[config.mk]
export PLATFORM = asap7
export DESIGN_NAME = io_input_conditioner
export DESIGN_NICKNAME = d
export VERILOG_FILES = /design/src/rtl/io_input_conditioner.sv
export SDC_FILE = /design/constraint.sdc
export NUM_CORES = 1
export LEC_CHECK = 0
export BUFFER_PORTS_ARGS = -buffer_cell BUFx4_ASAP7_75t_R
export CAP_MARGIN = 20
export CORE_MARGIN = 1
export CORE_UTILIZATION = 46
export CORNER = TC
export DETAILED_ROUTE_END_ITERATION = 8
export PLACE_DENSITY = 0.6
export SYNTH_ARGS = -nofsm -noshare
export SYNTH_HDL_FRONTEND = slang
export SYNTH_SLANG_ARGS = --single-unit
[constraint.sdc]
# times in ps, capacitances in fF
create_clock -name i_clk -period 395 [get_ports i_clk]
set_input_delay 19.75 -clock i_clk [delete_from_list [all_inputs] [get_ports i_clk]]
set_output_delay 19.75 -clock i_clk [all_outputs]
set_load 1 [all_outputs]
[src/rtl/io_input_conditioner.sv]
// Board SW/KEY conditioning: 2-flop sync, per-channel debounce, sticky per-key press flags.
// Optional auto-repeat of key press events when IOCOND_AUTOREPEAT_EN is defined.

module io_debounce_ch #(
  parameter int DEBOUNCE_CYCLES = 100000,
  parameter bit INVERT          = 1'b0
) (
  input  logic gclk,
  input  logic grst_n,
  input  logic raw,
  output logic q
);
  localparam int CW = $clog2(DEBOUNCE_CYCLES + 1);
  localparam logic [CW-1:0] LAST = CW'(DEBOUNCE_CYCLES - 1);

  typedef enum logic {ST_STABLE, ST_COUNTING} state_t;

  logic [1:0]    sync;
  logic [CW-1:0] cnt;
  state_t        state;

  // Keys are inverted on entry so the idle (released) pin resets to 0 here too.
  always_ff @(posedge gclk or negedge grst_n) begin
    if (!grst_n) sync <= '0;
    else         sync <= {sync[0], raw ^ INVERT};
  end

  always_ff @(posedge gclk or negedge grst_n) begin
    if (!grst_n) begin
      state <= ST_STABLE;
      cnt   <= '0;
      q     <= 1'b0;
    end else begin
      case (state)
        ST_STABLE: begin
          if (sync[1] != q) begin
            if (cnt == LAST) q <= sync[1];
            else begin
              state <= ST_COUNTING;
              cnt   <= cnt + 1'b1;
            end
          end
        end
        ST_COUNTING: begin
          if (sync[1] == q) begin
            state <= ST_STABLE;
            cnt   <= '0;
          end else if (cnt == LAST) begin
            q     <= sync[1];
            state <= ST_STABLE;
            cnt   <= '0;
          end else begin
            cnt <= cnt + 1'b1;
          end
        end
        default: begin
          state <= ST_STABLE;
          cnt   <= '0;
        end
      endcase
    end
  end
endmodule

module io_input_conditioner #(
  parameter int N_SW            = 10,
  parameter int N_KEY           = 4,
  parameter int DEBOUNCE_CYCLES = 100000,
  parameter int REPEAT_DELAY    = 5000000,
  parameter int REPEAT_PERIOD   = 1000000
) (
  input  logic             i_clk,
  input  logic             i_reset,
  input  logic [N_SW-1:0]  i_sw,
  input  logic [N_KEY-1:0] i_key_n,
  input  logic             i_evt_clr,
  input  logic [N_KEY-1:0] i_evt_clr_mask,
  output logic [N_SW-1:0]  o_sw,
  output logic [N_KEY-1:0] o_key,
  output logic [N_KEY-1:0] o_key_press,
  output logic [31:0]      o_io_sw
);
  logic [N_KEY-1:0] key_d;
  logic [N_KEY-1:0] rpt_evt;
  logic [N_KEY-1:0] press_evt;
  logic [N_KEY-1:0] clr_sel;

  for (genvar i = 0; i < N_SW; i++) begin : g_sw
    io_debounce_ch #(.DEBOUNCE_CYCLES(DEBOUNCE_CYCLES), .INVERT(1'b0)) u_ch (
      .gclk(i_clk), .grst_n(i_reset), .raw(i_sw[i]), .q(o_sw[i])
    );
  end

  for (genvar k = 0; k < N_KEY; k++) begin : g_key
    io_debounce_ch #(.DEBOUNCE_CYCLES(DEBOUNCE_CYCLES), .INVERT(1'b1)) u_ch (
      .gclk(i_clk), .grst_n(i_reset), .raw(i_key_n[k]), .q(o_key[k])
    );
  end

`ifdef IOCOND_AUTOREPEAT_EN
  localparam int RMAX = (REPEAT_DELAY > REPEAT_PERIOD) ? REPEAT_DELAY : REPEAT_PERIOD;
  localparam int RW   = $clog2(RMAX + 1);
  localparam logic [RW-1:0] R_FIRST = RW'(REPEAT_DELAY - 1);
  localparam logic [RW-1:0] R_NEXT  = RW'(REPEAT_PERIOD - 1);

  for (genvar k = 0; k < N_KEY; k++) begin : g_rpt
    logic [RW-1:0] rpt_cnt;
    logic          first;

    // First repeat waits REPEAT_DELAY after acceptance, later ones REPEAT_PERIOD.
    assign rpt_evt[k] = o_key[k] && (rpt_cnt == (first ? R_FIRST : R_NEXT));

    always_ff @(posedge i_clk or negedge i_reset) begin
      if (!i_reset) begin
        rpt_cnt <= '0;
        first   <= 1'b1;
      end else if (!o_key[k]) begin
        rpt_cnt <= '0;
        first   <= 1'b1;
      end else if (rpt_evt[k]) begin
        rpt_cnt <= '0;
        first   <= 1'b0;
      end else begin
        rpt_cnt <= rpt_cnt + 1'b1;
      end
    end
  end
`else
  assign rpt_evt = '0;
`endif

  assign press_evt = (o_key & ~key_d) | rpt_evt;
  assign clr_sel   = i_evt_clr ? i_evt_clr_mask : '0;

  // Set beats clear so a press landing on a software clear is never lost.
  always_ff @(posedge i_clk or negedge i_reset) begin
    if (!i_reset) begin
      key_d       <= '0;
      o_key_press <= '0;
    end else begin
      key_d       <= o_key;
      o_key_press <= press_evt | (o_key_press & ~clr_sel);
    end
  end

  always_comb begin
    o_io_sw = '0;
    o_io_sw[N_SW-1:0]                  = o_sw;
    o_io_sw[N_SW+N_KEY-1:N_SW]         = o_key;
    o_io_sw[N_SW+2*N_KEY-1:N_SW+N_KEY] = o_key_press;
  end
endmodule

==> results summary, run 1 <==
The adder-cell share of the synthesized area is 0%. The first global-routing pass estimated roughly 6700 µm of wire. The critical-path maximum fanout is 6.

The fill cell total of the finished layout is between 2000 and 3000. After Yosys synthesis, and, or, nand and nor cells account for 21.5% of the synthesized area. The repair_antennas step left the layout with diodes totalling 0. On the critical path, the stage with the largest delay is an instance of DFFASRHQNx1.

The transition time at the pin with the least slew margin is 164 ps. Walking the worst path, the cells encountered are OR5x1 > OR4x1 > OR4x1 > OR5x1 > OA211x2 > AO21x2. In the synthesized netlist the dominant register cell turns out to be DFFASRHQNx1.

The post-synthesis share of cell area spent on xor and xnor gates came out at 1.84%. The total length of routed wires is roughly 3900 µm. Summing the areas of all compound-gate instances in the mapped netlist gives 19.1% of the synthesized area.

The time the final worst path needs with I/O delays and setup is 379 ps. By count the netlist is led by INVx1, DFFASRHQNx1, AO21x1. The height of the die is about 25 µm. The total half-perimeter wirelength after legalization and detailed placement is roughly 2700 µm. The total power divided by cell area came out at 5930 mW/mm².

The ratio of cells with drive above 1 in the final layout came out at 20.1%. The largest net degree at the start of global routing is 97. STA puts the critical path data arrival time at 459 ps. The total area of sequential cells is 114 µm². After synthesis, the largest family of logic cells by area is simple AND/OR/NAND/NOR gates. The number of I/O pins is between 70 and 80. The area fraction of the dominant cell type after synthesis is 48.6%. The overall fraction of global-route tracks in use came out at about 7.7%. The biggest area contributor in the post-synthesis netlist is DFFASRHQNx1.

The routability congestion estimate came out at 0.549. The worst voltage drop across the vdd grid came out at 3390 µV. The final count of pins violating max slew came out at 0. The die is 24.6 µm wide.

The non-filler instance count after layout is 2317. The wire length on M2 is 1610 µm. The number of global-route vias before repair is between 10000 and 15000. The post-CTS repair timing setup buffer count came out at 0. The total global routing overflow is 0.

The sum of M3 wire segment lengths after detailed routing is 2010 µm. The wire length on M4 came out at 195 µm. Derived from the worst setup path, the maximum achievable clock frequency is 2640 MHz. The area growth from synthesis to final layout is 14.4%.

TritonCTS built the clock tree. The area of the mapped netlist came out at 236 µm². The post-synthesis register bit count came out at between 300 and 400.

The type of the most critical hold path is input pin to flop. The detailed-route vias per instance is 7.00. After floorplanning, the core was sized to cover roughly 500 µm². The remaining number of nets flagged by the antenna check after routing came out at 0. The worst-case clock buffer depth is 3. The multi-input logic area came out at 100 µm².

The most common cell in the synthesized netlist is INVx1. Averaged over all synthesized cells, the footprint is 0.136 µm². The post-synthesis async set-or-reset flop share came out at 100%. The residual DRC count came out at 0. In this run, CTS created clock tree buffers numbering 19. The starting density of the core came out at 46.6%. The final-report hold violation count is 0.

The number of different library cells in the post-synthesis netlist is 36. The detailed router's first-iteration violation count is 398. In this design, the stage delay of the slowest critical-path cell is approximately 70 ps.

Detailed routing inserted a total of 16216 vias. The floorplan row count is 83. CTS saw 302 sinks. The flow ran to the end, and the final reports show no timing, DRC or antenna violations. After synthesis, the cell types taking the most area are DFFASRHQNx1, AO21x1, INVx1. The worst setup path is launched from a flop.

Clock latency on the worst-skew pair, taken at its later pin, is 89 ps. Of the available clock period, the critical path in the final layout requires 96.0%. In this run the static leakage power is 197 nW. The number of standard cells after synthesis is 1730.

The length of the first detailed-routing pass in iterations came out at 3. Setup repair after global routing left no endpoint under its margin. The type of destination of the critical path is a flop. The clock transition at the registers of the reported paths is approximately 16 ps. The sequential fraction of the synthesis area is 48.6%. The master cell of the clock root buffer is BUFx8. The max-slew headroom at the worst pin came out at 48.6%. The net count of the finished layout is roughly 2200. The number of port buffers came out at 56. The final setup skew is 9.55 ps. The number of max-cap violations came out at 0. The maximum level of the CTS H-tree is 1. The count of placed standard cells including taps came out at between 2000 and 2500.

The required time of the worst setup path is roughly 470 ps. The routed wire length per instance came out at 1.69 µm. The critical path class is flop to flop.

The total negative slack for setup checks came out at 0 ps. The final-report setup violation count is 0. The die covers 607 µm². The Yosys warning count came out at 1.
==> metal layers <==
layer,vias to the layer above,share of wire [%],global-route usage [%]
M1,6347,-,-
M2,9290,41,18.8
M3,505,51,16.3
M4,74,5.0,1.34
M5,0,2.4,1.32
M6,0,0,0
M7,-,0,0
==> logic make-up after synthesis <==
family,Yosys count
compound gates,438
xor+xnor,27
other cells,2
flops,302
buf+inv,422
simple gates,539
==> worst max-delay path, delay by kind of cell (launching register included) <==
| family | cells | cell delay, ps |
|---|---|---|
| flops | 1 | 70 |
| compound gates | 2 | 63 |
| simple gates | 4 | 235 |
==> sequential cells by signal (all words and copies together) (netlist names) <==
signal / cells
g_sw.u_ch.cnt: 170
g_key.u_ch.cnt: 68
g_sw.u_ch.sync: 20
g_sw.u_ch.q: 10
g_sw.u_ch.state: 10
g_key.u_ch.sync: 8
g_key.u_ch.q: 4
g_key.u_ch.state: 4
key_d: 4
o_key_press: 4
==> stage by stage <==
step,setup WS (ps),utilization [%],instance area (µm²),hold WS (ps),power (W)
5_1_grt,4.93,53.3,269,1.90,0.00166
3_5_place_dp,22.5,50.6,256,32.3,0.000892
3_3_place_gp,25.1,50.6,256,32.3,0.000889
2_1_floorplan,19.8,-,249,-1.41,0.000843
4_1_cts,16.2,53.3,269,0.301,0.00161
6_report,16.0,53.3,269,5.66,0.00160
==> cells in the final DEF (no fill, tap or decap), types with 2 or more instances in the layout <==
cell,n
INVx1,337
DFFASRHQNx1,302
TIEHIx1,302
AO21x1,209
OR3x1,108
AND3x1,102
BUFx2,81
OA21x2,72
OR2x2,65
OAI21x1,58
NOR2x1,55
BUFx4,55
OR4x1,52
OA211x2,45
AND4x1,42
NAND2x1,37
OR5x1,36
BUFx3,23
AND2x2,22
XNOR2x2,21
AOI21x1,21
BUFx16f,16
TIELOx1,14
AO32x1,11
BUFx8,11
NOR3x1,10
AND5x1,9
XOR2x2,6
AO22x1,6
AO31x2,4
BUFx10,4
AOI211x1,3
OAI22x1,3
OA31x2,2
OA22x2,2
==> area by class of cell <==
class,instances,area share [%]
timing repair buffer,158,5.15
multi-input combinational,1004,37.1
tap,166,1.80
tie,316,5.13
sequential,302,42.5
clock buffer,33,2.85
inverter,338,5.49
==> final timing paths <==
| path | startpoint | end | slack, ps | depth (start not counted) |
|---|---|---|---|---|
| min in group asynchronous | i_reset | g_key[1].u_ch.cnt[0] | 17 | 5 |
| max reg2reg | g_sw[8].u_ch.cnt[3] | g_sw[8].u_ch.cnt[16] | 16 | 6 |
| min | i_key_n[2] | g_key[2].u_ch.sync[0] | 6 | 6 |
| max in group asynchronous | i_reset | g_sw[0].u_ch.cnt[5] | 315 | 5 |
| max | g_sw[8].u_ch.cnt[3] | g_sw[8].u_ch.cnt[16] | 16 | 6 |
| min reg2reg | g_sw[1].u_ch.sync[0] | g_sw[1].u_ch.sync[1] | 43 | 1 |
==> where the power goes <==
part	internal (W)	switching [W]
Sequential	0.000615	0.0000513
Clock	0.000398	0.000308
Combinational	0.000103	0.000121
Total	0.00112	0.000480
==> timing repair <==
item,in CTS,in global routing
setup endpoints to repair,0,0
hold buffers,77,0
endpoints found under the hold margin,114,0
Note: power is estimated with default switching activity, not from simulation.
==> inputs of run 2 (changes only) <==
CELL_PAD_IN_SITES_DETAIL_PLACEMENT = 0   (was unset)
CELL_PAD_IN_SITES_GLOBAL_PLACEMENT = 1   (was unset)
PLACE_DENSITY = 0.72   (was 0.6)
==> run 2 against run 1 <==
  * First-iteration DRC count decreased by 32%
  * Final area increased by 0.15%
  * Critical path type unchanged
  * Critical endpoint is now g_sw[6].u_ch.cnt[15]
  * Final cell count increased by 0.22%
  * Clock power decreased by 1%
==> results summary, run 2 (synthesis results as in run 1) <==
The flow ran to the end, and the final reports show no timing, DRC or antenna violations. The transition time at the pin with the least slew margin is 258 ps (+93.7 ps). The routed via count came out at 16168 (-0.30%). The clock transition at the registers of the reported paths is 18 ps (+3 ps). The critical path in this run is classified as flop to flop. The largest net degree at the start of global routing came out at 90 (-7.2%).

The delay of the slowest cell on the worst path came out at 70 ps (about the same). The non-filler instance count after layout is 2322 (+0.22%). The overall fraction of global-route tracks in use came out at 7.76% (+0.014 points). The area of the die is 607 µm² (unchanged). The area of the core region is 506 µm² (unchanged). The remaining number of nets flagged by the antenna check after routing came out at 0 (unchanged). The length of the first detailed-routing pass in iterations came out at 4 (+1). The critical path goes through OR5x1 > INVx1 > AND4x1 > OR2x2 > INVx1 > OA211x2 > AO21x1. The arrival time reported for the critical path endpoint came out at 457 ps (-2 ps). The starting density of the core came out at 46.6% (unchanged). The routed wire length per instance came out at 1.70 µm (+0.83%). The multi-input logic area came out at 100 µm² (unchanged). The fill cell total of the finished layout came out at 2719 (-0.11%).

In this design, the critical path's most frequently occurring cell is INVx1. The count of placed standard cells including taps came out at 2209 (+0.091%). The final count of pins violating max slew came to 0 (unchanged). The floorplan row count is 83 (unchanged). The height of the die came out at 24.6 µm (unchanged). Relative to the synthesized area, the layout overhead comes to 14.6%. The total power divided by cell area came out at 5890 mW/mm² (-0.61%).

TritonCTS built the clock tree. The number of clock sinks was 302 (unchanged). The post-CTS repair timing setup buffer count came out at 0 (unchanged). The top cell types in the final layout, fill and taps aside, are INVx1, DFFASRHQNx1, TIEHIx1, AO21x1, OR3x1. The number of global-route vias before repair came out at 14708 (-1.6%). The kind of cell with the highest combined delay along the critical path is simple AND/OR/NAND/NOR gates. The detailed-route vias per instance is 6.96 (-0.51%). The leakage power came out at 197 nW (+0.18%).

The most common cell after layout, fill and taps aside is INVx1. The number of I/O pins is 71 (unchanged). The total negative slack for setup checks is 0 ps (unchanged). The total area of sequential cells is 114 µm² (unchanged). The time the final worst path needs with I/O delays and setup is 376 ps (-3.13 ps). The number of antenna repair diodes is 0 (unchanged).

The total length of routed wires was 3950 µm (+1.0%). The max-slew headroom at the worst pin is 19.3% (-29 points). The final-report hold violation count is 0 (unchanged). The final setup skew is 10.0 ps (+0.465 ps). The critical-path maximum fanout is 20 (+14). The worst setup slack for register-to-register paths came out at 19 ps (+3 ps). The final critical-path share of the clock period came to 95.2% (-0.79 points). The total half-perimeter wirelength after legalization and detailed placement is 2720 µm (+1.3%).

STA classifies the critical path endpoint as a flop. The number of buffers and inverters on the critical path is 2 (+2). The number of max-cap violations is 0 (unchanged).

The ratio of cells with drive above 1 in the final layout is 20.3% (+0.19 points). Setup repair after global routing left no endpoint under its margin. The type of the most critical hold path is input pin to asynchronous set/reset pin. The worst-case clock buffer depth came to 3 (unchanged). The register name with the most flops is g_sw.u_ch.cnt. The flip-flop count of the largest register after layout came out at 170 (unchanged). The total global routing overflow came out at 0 (unchanged). The slowest stage cell on the critical path is DFFASRHQNx1. The maximum level of the CTS H-tree came to 1 (unchanged). The horizontal die dimension came out at 24.6 µm (unchanged). The insertion delay to the later sink of the worst-skew pair is 90 ps (about the same).

The number of port buffers came out at 56 (unchanged). The final-report setup violation count is 0 (unchanged). The highest clock rate is 2660 MHz (+0.83%). The global-route wire length before repair is 6630 µm (-0.53%). The residual DRC count came out at 0 (unchanged). The largest registers in the layout are g_sw.u_ch.cnt x170, g_key.u_ch.cnt x68, g_sw.u_ch.sync x20. The worst setup path is launched from a flop. The worst voltage drop across the vdd grid came out at 3760 µV (+11%). The detailed router's first-iteration violation count came out at 272 (-32%). The master cell of the clock root buffer is BUFx8. The routability congestion estimate came to 0.529 (-3.7%). The required time of the worst setup path came out at 476 ps (about the same). The number of buffers added by the clock tree synthesis step came out at 19 (unchanged). The number of nets in the final layout is 2165 (+0.23%).
==> run 2: changes by cell type in the layout (fill, tap and decap cells not counted) <==
| cell | previous run | this run |
|---|---|---|
| BUFx3 | 23 | 24 |
| INVx6 | 0 | 1 |
| INVx4 | 0 | 2 |
| BUFx6f | 1 | 3 |
| CKINVDCx5p33 | 0 | 1 |
| INVx3 | 0 | 2 |
| BUFx10 | 4 | 3 |
| BUFx8 | 11 | 8 |
==> run 2: per-stage QoR <==
stage	cell area [µm²]	util, %	worst slack (ps)	hold WS, ps	power [W]
floorplan	249	-	19.8	-1.41	0.000843
global placement	256	50.7	32.8	31.3	0.000889
detailed placement	256	50.7	26.9	32.3	0.000892
CTS	270	53.3	18.6	0.353	0.00161
global route	270	53.4	2.98	1.84	0.00165
finish	270	53.4	19.1	3.78	0.00159
==> run 2: worst paths after layout <==
path | startpoint | end | cells after the start
min in group i_clk | i_key_n[3] | g_key[3].u_ch.sync[0] | 6
worst max-delay path | g_sw[6].u_ch.cnt[3] | g_sw[6].u_ch.cnt[15] | 7
worst min register to register | g_sw[9].u_ch.sync[0] | g_sw[9].u_ch.sync[1] | 1
worst max register to register | g_sw[6].u_ch.cnt[3] | g_sw[6].u_ch.cnt[15] | 7
worst min-delay path | i_reset | g_key[2].u_ch.sync[1] | 5
max in group asynchronous | i_reset | g_sw[7].u_ch.cnt[3] | 5
==> run 2: routing by layer <==
layer  track usage, %  up-vias  wire (µm)
M1                  -     6357          -
M3               16.1      516       1980
M5               1.24        0         87
M6                  0        0          0
M4               1.29       74        205
M7                  0        -          0
M2               19.3     9221       1670
==> run 2: report_power, final <==
part           internal (W)  total, W  switching [W]
registers          0.000615  0.000667      0.0000522
clock network      0.000373  0.000699       0.000326
logic              0.000103  0.000223       0.000121
==> run 2: layout make-up <==
class                           instances  area share [%]
Multi-Input combinational cell       1004            37.0
Inverter                              338            5.48
Sequential cell                       302            42.4
Clock buffer                           27            2.57
Tap cell                              166            1.79
Clock inverter                          6           0.281
Timing Repair Buffer                  163            5.28
Tie cell                              316            5.12
==> run 2: worst reg2reg max path, stage by stage (launching register included) <==
cell and delay (ps):
DFFASRHQNx1 70, OR5x1 65, INVx1 23, AND4x1 45, OR2x2 32, INVx1 50, OA211x2 60, AO21x1 23
==> run 2: timing repair <==
action / 4_1_cts / 5_1_grt
setup endpoints to repair: 0 / 0
endpoints found under the hold margin: 115 / 2
hold buffers: 78 / 2
